===== src/rtl/ifu_fetch.sv =====
// RV32 instruction fetch unit: owns the PC, issues one fetch at a time and
// holds the fetched word for the decoder; redirects squash stale fetches.
module ifu_fetch #(
    parameter logic [31:0] RESET_PC = 32'h8000_0000
) (
    input  logic        clk,
    input  logic        rst,
    output logic        imem_req_valid,
    input  logic        imem_req_ready,
    output logic [31:0] imem_req_addr,
    input  logic        imem_resp_valid,
    input  logic [31:0] imem_resp_data,
    output logic [31:0] inst,
    output logic [31:0] inst_pc,
    output logic        inst_valid,
    input  logic        inst_ready,
    input  logic        redirect_valid,
    input  logic [31:0] redirect_pc
);

    typedef enum logic [1:0] {
        IDLE,
        REQ,
        WAIT,
        HOLD
    } state_t;

    state_t      state_q, state_d;
    logic [31:0] pc_q, pc_d;
    logic        drop_q, drop_d;
    logic [31:0] inst_q, inst_d;
    logic [31:0] inst_pc_q, inst_pc_d;
    logic        inst_valid_q, inst_valid_d;

    always_ff @(posedge clk or posedge rst) begin
        if (rst) begin
            state_q      <= IDLE;
            pc_q         <= RESET_PC;
            drop_q       <= 1'b0;
            inst_q       <= '0;
            inst_pc_q    <= '0;
            inst_valid_q <= 1'b0;
        end else begin
            state_q      <= state_d;
            pc_q         <= pc_d;
            drop_q       <= drop_d;
            inst_q       <= inst_d;
            inst_pc_q    <= inst_pc_d;
            inst_valid_q <= inst_valid_d;
        end
    end

    always_comb begin
        state_d      = state_q;
        pc_d         = pc_q;
        drop_d       = drop_q;
        inst_d       = inst_q;
        inst_pc_d    = inst_pc_q;
        inst_valid_d = inst_valid_q;

        unique case (state_q)
            IDLE: state_d = REQ;
            REQ: begin
                if (imem_req_ready) state_d = WAIT;
            end
            WAIT: begin
                if (imem_resp_valid) begin
                    if (drop_q) begin
                        drop_d  = 1'b0;
                        state_d = REQ;
                    end else begin
                        inst_d       = imem_resp_data;
                        inst_pc_d    = pc_q;
                        inst_valid_d = 1'b1;
                        state_d      = HOLD;
                    end
                end
            end
            HOLD: begin
                if (inst_ready) begin
                    inst_valid_d = 1'b0;
                    pc_d         = pc_q + 32'd4;
                    state_d      = REQ;
                end
            end
            default: state_d = IDLE;
        endcase

        // A redirect overrides every PC update and squashes any data in flight.
        if (redirect_valid) begin
            pc_d = {redirect_pc[31:2], 2'b00};
            unique case (state_q)
                IDLE: state_d = REQ;
                REQ: begin
                    if (imem_req_ready) begin
                        drop_d  = 1'b1;
                        state_d = WAIT;
                    end else begin
                        state_d = REQ;
                    end
                end
                WAIT: begin
                    inst_d       = inst_q;
                    inst_pc_d    = inst_pc_q;
                    inst_valid_d = 1'b0;
                    if (imem_resp_valid) begin
                        drop_d  = 1'b0;
                        state_d = REQ;
                    end else begin
                        drop_d  = 1'b1;
                        state_d = WAIT;
                    end
                end
                HOLD: begin
                    inst_valid_d = 1'b0;
                    state_d      = REQ;
                end
                default: state_d = IDLE;
            endcase
        end
    end

    assign imem_req_valid = (state_q == REQ);
    assign imem_req_addr  = pc_q;
    assign inst           = inst_q;
    assign inst_pc        = inst_pc_q;
    assign inst_valid     = inst_valid_q;

endmodule


===== config.mk =====
export PLATFORM = asap7
export DESIGN_NAME = ifu_fetch
export DESIGN_NICKNAME = d
export VERILOG_FILES = /design/src/rtl/ifu_fetch.sv
export SDC_FILE = /design/constraint.sdc
export NUM_CORES = 1
export LEC_CHECK = 0
export BUFFER_PORTS_ARGS = -buffer_cell BUFx2_ASAP7_75t_R
export CAP_MARGIN = 10
export CORE_MARGIN = 1.5
export CORE_UTILIZATION = 53
export CORNER = TC
export DETAILED_ROUTE_END_ITERATION = 6
export PLACE_DENSITY = 0.89
export REMOVE_ABC_BUFFERS = 1
export SLEW_MARGIN = 30
export SYNTH_ARGS = -nofsm -noshare
export SYNTH_HDL_FRONTEND = slang
export SYNTH_SLANG_ARGS = --single-unit

===== constraint.sdc =====
# times in ps, capacitances in fF
create_clock -name clk -period 588 [get_ports clk]
set_input_delay 117.6 -clock clk [delete_from_list [all_inputs] [get_ports clk]]
set_output_delay 117.6 -clock clk [all_outputs]
set_load 5 [all_outputs]

### After elaboration in Yosys (flattened, before gate mapping)

Index checks and enable logic that the tools add are counted.

| cells by class | value |
|---|---|
| reductions and logical operators | 7 |
| mux-type cells | 34 |
| equal/unequal tests | 7 |
| $add $sub $neg | 1 |

Operator list:

| cell | count |
|---|---|
| $mux W32 | 13 |
| $add A32 B3 Y32 const B | 1 |
| $mux W2 | 7 |
| $mux W1 | 10 |
| $pmux W2 S4 | 1 |
| $ne A3 B3 Y1 const B | 2 |
| $pmux W2 S3 | 1 |
| $eq A2 B2 Y1 const B | 2 |
| $pmux W1 S2 | 2 |
| $reduce_bool A2 Y1 | 2 |
| $reduce_or A2 Y1 | 2 |
| $ne A3 B1 Y1 const B | 1 |
| $reduce_and A3 Y1 | 1 |
| $eq A2 B1 Y1 const B | 1 |
| $logic_not A2 Y1 | 1 |
| $ne A2 B2 Y1 const B | 1 |
| $reduce_and A2 Y1 | 1 |

| storage, ports and cells | value |
|---|---|
| register bits after elaboration | 100 |
| input port bits | 70 |

### Depth between registers and ports, before layout

Gate-level depths: netlist (run 1).

| depth | value |
|---|---|
| word-level depth | 5 |
| depth in mapped cells | 7 |
| depth with buffers taken out | 5 |

### Least setup slack after synthesis (run 1)

OpenSTA, ideal clock, no wires.

| timing path | value |
|---|---|
| path kind | input -> register |
| start | in inst_ready |
| end | reg pc_q[27] (netlist: imem_req_addr[27]) |
| slack | 283.7 ps |
| arrival time | 285.2 ps |
| cell stages on the path | 7 |
| path buffers | 2 |
| cell sequence | INVx1 > OR2x2 > BUFx3 > BUFx3 > OR3x1 > XNOR2x2 > AO21x1 |

| on the way | value |
|---|---|
| longest elaborated chain between the ends | 2 |

Ends and longest elaborated chain:

| item | RTL line | RTL |
|---|---|---|
| from (decl) | 16 | `input logic inst_ready,` |
| $reduce_bool A2 Y1 (no source line) | - |  |
| $reduce_and A2 Y1 (no source line) | - |  |
| to (signal assigned) | 45 | `pc_q <= pc_d;` |
| to (decl) | 29 | `logic [31:0] pc_q, pc_d;` |

No other way between the ends.
A chain may end at the register's enable or synchronous reset.

### Final worst setup path (run 1)

| timing path | value |
|---|---|
| start | reg state_q[0] |
| end | reg inst_q[30] (netlist: inst[30]) |

| on the way | value |
|---|---|
| longest elaborated chain between the ends | 4 |

Ends and longest elaborated chain:

| item | RTL line | RTL |
|---|---|---|
| from (decl) | 28 | `state_t state_q, state_d;` |
| from (signal assigned) | 44 | `state_q <= state_d;` |
| $eq A2 B2 Y1 (*) | 61, 92 |  |
| $mux W32 | 61 | `unique case (state_q)` |
| $mux W32 | 92 | `unique case (state_q)` |
| $mux W32 | 90 | `if (redirect_valid) begin` |
| to (signal assigned) | 47 | `inst_q <= inst_d;` |
| to (decl) | 31 | `logic [31:0] inst_q, inst_d;` |

Mark *: on every way between the ends. The rest lies on a longest branch, timed or not. The select of a mux whose other input is x is not followed.

==> out/results.txt, run 1 <==
WS Path Type -> reg -> reg
Cells after synthesis -> 515
Setup TNS -> 0 ps
GRT Total Usage -> 9.63%
Worst Skew -> 4.69 ps
Die Span Y -> 14.7 um
Hpwl dp -> 1.29 mm
Boundary Pins -> 168
Max Clk Rate -> 2.80 GHz
Total leakage power -> 58.4 nW
CP Launch Type -> flip-flop
Pre-antenna DRT Iters -> 4
Synthesized area -> 72.0 sq um
Routability cong. -> 0.554
CTS tree -> done
Clock-pin slew on the worst setup and hold paths -> 29 ps
Total CTS buffers -> 9
YS warnings -> 1
Vias/cell -> 6.54
PwrDens -> 9750 nW/um^2
Tmin final -> 358 ps
Worst Tran Pin Value -> 172 ps
Clock root buffer -> BUFx4
NumNets Final -> 827
Critical-path cell list -> INVx1 -> OR3x1 -> NOR2x1 -> BUFx6f -> AO21x1 -> OA21x2
Initial core utilization -> 54.7%
Arrival @ worst endpoint -> 406 ps
WP data required -> 636 ps
Share of cells above drive strength 1 -> 40.6%
Sequential area share after synthesis -> 50.5%
Vias in the first global route -> 5253
Die area -> 215 sq um
PortBufs -> 161
Postcts setup bufs -> 0
Resized cells post-CTS -> 0
Inst Count DP -> 828
Drt wl/cell -> 2.03 um
Unrepaired setup endpoints after global routing -> no
Final slew viol count -> 0
H-tree levels -> 3
Largest net degree at the start of global routing -> 75
Sink Count -> 96
Worst vdd ir -> 0.00355 V
Worst slew margin -> 46.2%
Site row count -> 42
Clock Tree Buf Depth -> 2
Post-Route WL -> 1.72 mm
Status -> finished, final reports clean
DRT iter0 DRCs -> 183
Finish-stage setup viols -> 0
GRT Residual Overflow -> 0
DR vias -> 5533
Final count of hold timing violations -> 0
Die Wd -> 14.7 um
Max-cap violations -> 0
Core Area -> 132 sq um
CP endpoint kind -> flip-flop
First-pass GRT wire length -> 2.67 mm
Hold-fix buffers at CTS -> 0
Mean post-synth cell area -> 0.140 sq um
Synth Register Bits -> 96
Hold WC Path Type -> in -> async
Slowest CP cell -> DFFASRHQNx1
Number of distinct library cells after synthesis -> 22
Largest fanout on the critical path -> 45
Fin crit share -> 60.8%
DRT antenna net count -> 0
Cell Count, Final, Fillers Out -> 846
Worst skew pair latency -> 66 ps
Diode count -> 0
DR DRC count -> 0
Largest stage delay, worst path -> 77 ps
Area Growth Syn to Fin -> 26.2%
==> sequential cells by signal, summed over array words and instances, names as in the netlist <==
name	count
inst	32
imem_req_addr	30
inst_pc	30
state_q	2
drop_q	1
inst_valid	1
==> synthesized netlist by cell type <==
cell type	n	share of area, %
OA21x2	64	9.1
TIELOx1	1	0.061
XNOR2x2	19	4.2
AND4x1	1	0.14
OR2x2	6	0.73
NOR2x1	3	0.36
INVx1	101	6.1
BUFx2	30	3.0
AO31x2	5	1.6
BUFx3	4	0.49
OR3x1	28	3.4
AND3x1	5	0.61
TIEHIx1	1	0.061
DFFASRHQNx1	96	51
OAI21x1	8	1.3
NAND2x1	1	0.12
OR5x1	4	0.65
XNOR2x1	3	0.73
AO21x1	90	11
OA211x2	1	0.16
OR4x1	15	2.1
AND2x2	29	3.5
==> critical path: cells and delay by family (launching register included) <==
| kind | cells | cell delay [ps] |
|---|---|---|
| AO/OA/AOI/OAI | 2 | 54 |
| buffers and inverters | 2 | 79 |
| flip-flops | 1 | 77 |
| AND/OR/NAND/NOR | 2 | 113 |
==> path summary, 6_finish.rpt <==
check | start | to | slack (ps) | cells after the start
worst max-delay path | state_q[0] | inst[30] | 230 | 6
worst max register to register | state_q[0] | inst[30] | 230 | 6
min in group clk | redirect_pc[3] | imem_req_addr[3] | 67 | 2
worst min register to register | inst_valid | inst_valid | 72 | 2
worst min-delay path | rst | inst[17] | 61 | 2
max in group asynchronous | rst | imem_req_addr[30] | 404 | 4
==> cells by family after synthesis <==
kind of cell / share of synthesized area [%]
AOI/OAI and AO/OA: 23.1
xor gates and xnor gates: 4.96
and+or+nand+nor: 11.7
DFF: 50.5
other: 0.121
buffers and inverters: 9.66
==> through the flow <==
step                total power [mW]  setup WS [ps]  util [%]  cell area (sq um)  hold slack [ps]
global placement               0.772            182      67.2               88.5             72.4
floorplan                      0.662            104         -               73.8             76.4
finish                         0.886            230      69.0               90.9             61.4
detailed placement             0.781            179      67.2               88.5             73.1
CTS                            0.887            243      68.5               90.2             65.2
global route                   0.915            225      69.0               90.9             58.5
==> report_power, final <==
part / internal [mW] / leakage, nW / switching (mW)
Clock: 0.0453 / 2.05 / 0.0645
Sequential: 0.280 / 16.5 / 0.0286
Combinational: 0.204 / 39.8 / 0.263
==> layout by cell type, fill, tap and decap left out, drive strengths merged, types with 6 or more instances in the layout <==
cell type	count
AND2	29
AO21	90
BUF	179
DFFASRHQN	96
INV	105
OA21	64
OAI21	8
OR2	6
OR3	28
OR4	15
TIEHI	96
XNOR2	22
==> cell type report <==
class / instances / area (sq um)
Clock buffer: 12 / 1.37
Inverter: 101 / 4.46
Multi-Input combinational cell: 282 / 28.6
Timing Repair Buffer: 167 / 12.9
Tap cell: 84 / 2.45
Tie cell: 100 / 4.37
Sequential cell: 96 / 36.4
Clock inverter: 4 / 0.321
Fill cell: 690 / 40.8
==> metal layers <==
layer / GRT usage [%] / up-vias / wire length [um]
M1: - / 2042 / -
M2: 22.4 / 2975 / 612
M3: 18.1 / 432 / 784
M4: 3.35 / 84 / 228
M5: 3.67 / 0 / 92
M6: 0 / 0 / 0
M7: 0 / - / 0
Note: power is estimated with default switching activity, not from simulation.
==> run 2, diff against run 1 <==
==> constraint.sdc (replaced) <==
# times in ps, capacitances in fF
create_clock -name clk -period 331 [get_ports clk]
set_input_delay 66.2 -clock clk [delete_from_list [all_inputs] [get_ports clk]]
set_output_delay 66.2 -clock clk [all_outputs]
set_load 5 [all_outputs]
==> run 2 against run 1 <==
  * Fmax is 13% higher
  * Die area stayed put
  * First-iteration DRC count up 1.6%
  * Routed wire length rose by 0.58%
  * Combinational power rose by 79%
  * Via count rose by 1.6%
  * Non-clock buffer count increased by 8
  * Global-route usage increased by 0.058 points
  * Register-to-register slack worse by 220 ps
  * Power grew 80%
  * Count of clock-buffer cells in the layout increased by 3
  * Critical path type unchanged
  * Critical endpoint is now imem_req_addr[26]
  * Largest power group unchanged
  * Highest routed layer unchanged
==> out/results.txt, run 2 (synthesized netlist as in run 1, its figures left out) <==
Status -> finished, final reports clean
Hpwl dp -> 1.31 mm (+2.1%)
Worst hold stages -> 2
Max reg flops -> 32 (unchanged)
Die area -> 215 sq um (unchanged)
Total CTS buffers -> 9 (unchanged)
Finish-stage setup viols -> 0 (unchanged)
Postcts setup bufs -> 0 (unchanged)
Max-cap violations -> 0 (unchanged)
WS Path Type -> reg -> reg
Area Growth Syn to Fin -> 27.0%
Sink Count -> 96 (unchanged)
Fin crit share -> 95.8% (+35 points)
Largest fanout on the critical path -> 10 (-78%)
PwrDens -> 17400 nW/um^2 (+79%)
Drt wl/cell -> 2.02 um (-0.36%)
Final slew viol count -> 0 (unchanged)
Max Clk Rate -> 3.15 GHz (+13%)
Total leakage power -> 59.3 nW (+1.5%)
Pre-antenna DRT Iters -> 4 (unchanged)
Worst Tran Pin Value -> 153 ps (-19.4 ps)
PortBufs -> 161 (unchanged)
WP data required -> 393 ps (-243 ps)
Inst Count DP -> 838 (+1.2%)
Final Power -> 1.59 mW (+80%)
Vias in the first global route -> 5255 (+0.038%)
Worst Hold Margin -> 18.5 ps (-42.8 ps)
Routability cong. -> 0.572 (+3.3%)
Largest net degree at the start of global routing -> 68 (-9.3%)
Final core occ -> 69.5% (+0.47 points)
Final count of hold timing violations -> 0 (unchanged)
Most common cell after layout, fill and taps aside -> BUFx2
Resized cells post-CTS -> 0 (unchanged)
CP endpoint kind -> flip-flop
NumNets Final -> 835 (+0.97%)
DR vias -> 5622 (+1.6%)
First-pass GRT wire length -> 2.66 mm (-0.23%)
Hold WC Path Type -> in -> reg
Tmin final -> 317 ps (-40.5 ps)
FF/Latch Area -> 36.4 sq um (unchanged)
GRT Total Usage -> 9.69% (+0.058 points)
Hold-fix buffers at CTS -> 0 (unchanged)
Site row count -> 42 (unchanged)
Cell Count, Final, Fillers Out -> 854 (+0.95%)
Die Wd -> 14.7 um (unchanged)
CTS tree -> done
Clock-pin slew on the worst setup and hold paths -> 26 ps (-2 ps)
Core Area -> 132 sq um (unchanged)
Share of cells above drive strength 1 -> 41.2% (+0.62 points)
Worst vdd ir -> 0.00678 V (+91%)
H-tree levels -> 3 (unchanged)
Fillers -> 681 (-1.3%)
DRT iter0 DRCs -> 186 (+1.6%)
Boundary Pins -> 168 (unchanged)
Most frequent cells in the layout -> 163 x BUFx2, 99 x INVx1, 96 x DFFASRHQNx1, 96 x TIEHIx1, 90 x AO21x1
Vias/cell -> 6.58 (+0.66%)
Clock Tree Buf Depth -> 2 (unchanged)
Worst Slack Setup Final -> 14.0 ps (-216 ps)
Clock root buffer -> BUFx4
Worst skew pair latency -> 65 ps (about the same)
DR DRC count -> 0 (unchanged)
Arrival @ worst endpoint -> 379 ps (-27 ps)
DRT antenna net count -> 0 (unchanged)
Initial core utilization -> 54.7% (unchanged)
GRT Residual Overflow -> 0 (unchanged)
Post-Route WL -> 1.73 mm (+0.58%)
Die Span Y -> 14.7 um (unchanged)
Worst Skew -> 4.30 ps (-0.392 ps)
FF-to-FF path depth -> 5 (-1)
Unrepaired setup endpoints after global routing -> no
Diode count -> 0 (unchanged)
CP Launch Type -> flip-flop
Setup WS pre-CTS -> 19.2 ps (-160 ps)
Multi-input logic area -> 28.6 sq um (unchanged)
Worst slew margin -> 52.3% (+6.1 points)
## run 2: layer usage
layer / GRT usage, % / routed length [um] / vias up
M7: 0 / 0 / -
M6: 0 / 0 / 0
M5: 3.90 / 95 / 0
M4: 3.61 / 225 / 83
M3: 18.2 / 780 / 457
M2: 22.1 / 625 / 3024
M1: - / - / 2058
## run 2: where the power goes
group / switching, mW / internal (mW) / total, mW
clock: 0.109 / 0.101 / 0.211
combinational: 0.473 / 0.366 / 0.839
sequential: 0.0467 / 0.497 / 0.544
total: 0.629 / 0.965 / 1.59
## run 2: per-stage QoR
stage | TNS [ps] | cell area (sq um)
final | 0 | 91.5
after global routing | 0 | 91.5
after CTS | 0 | 91.5
after detailed placement | 0 | 89.6
after global placement | 0 | 89.6
after floorplan | -4675 | 73.8
## run 2: critical path: stages (launching register included)
cell	delay [ps]
DFFASRHQNx1	72
OR4x1	51
OR3x1	57
OR3x1	66
OR3x1	43
AO31x2	22
## run 2: final timing paths
| kind | to | startpoint | slack, ps |
|---|---|---|---|
| min | imem_req_addr[9] | redirect_pc[9] | 19 |
| max | imem_req_addr[26] | imem_req_addr[10] | 14 |
| min in group asynchronous | inst_pc[22] | rst | 29 |
| min reg2reg | inst_valid | inst_valid | 72 |
| max in group asynchronous | inst[10] | rst | 206 |
| max reg2reg | imem_req_addr[26] | imem_req_addr[10] | 14 |
## run 2: final cells by class
| type | instances | area share, % |
|---|---|---|
| multi-input combinational | 282 | 31.3 |
| clock buffer | 15 | 1.99 |
| tie | 100 | 4.78 |
| clock inverter | 1 | 0.0797 |
| timing repair buffer | 175 | 14.6 |
| inverter | 101 | 4.88 |
| tap | 84 | 2.68 |
| sequential | 96 | 39.8 |
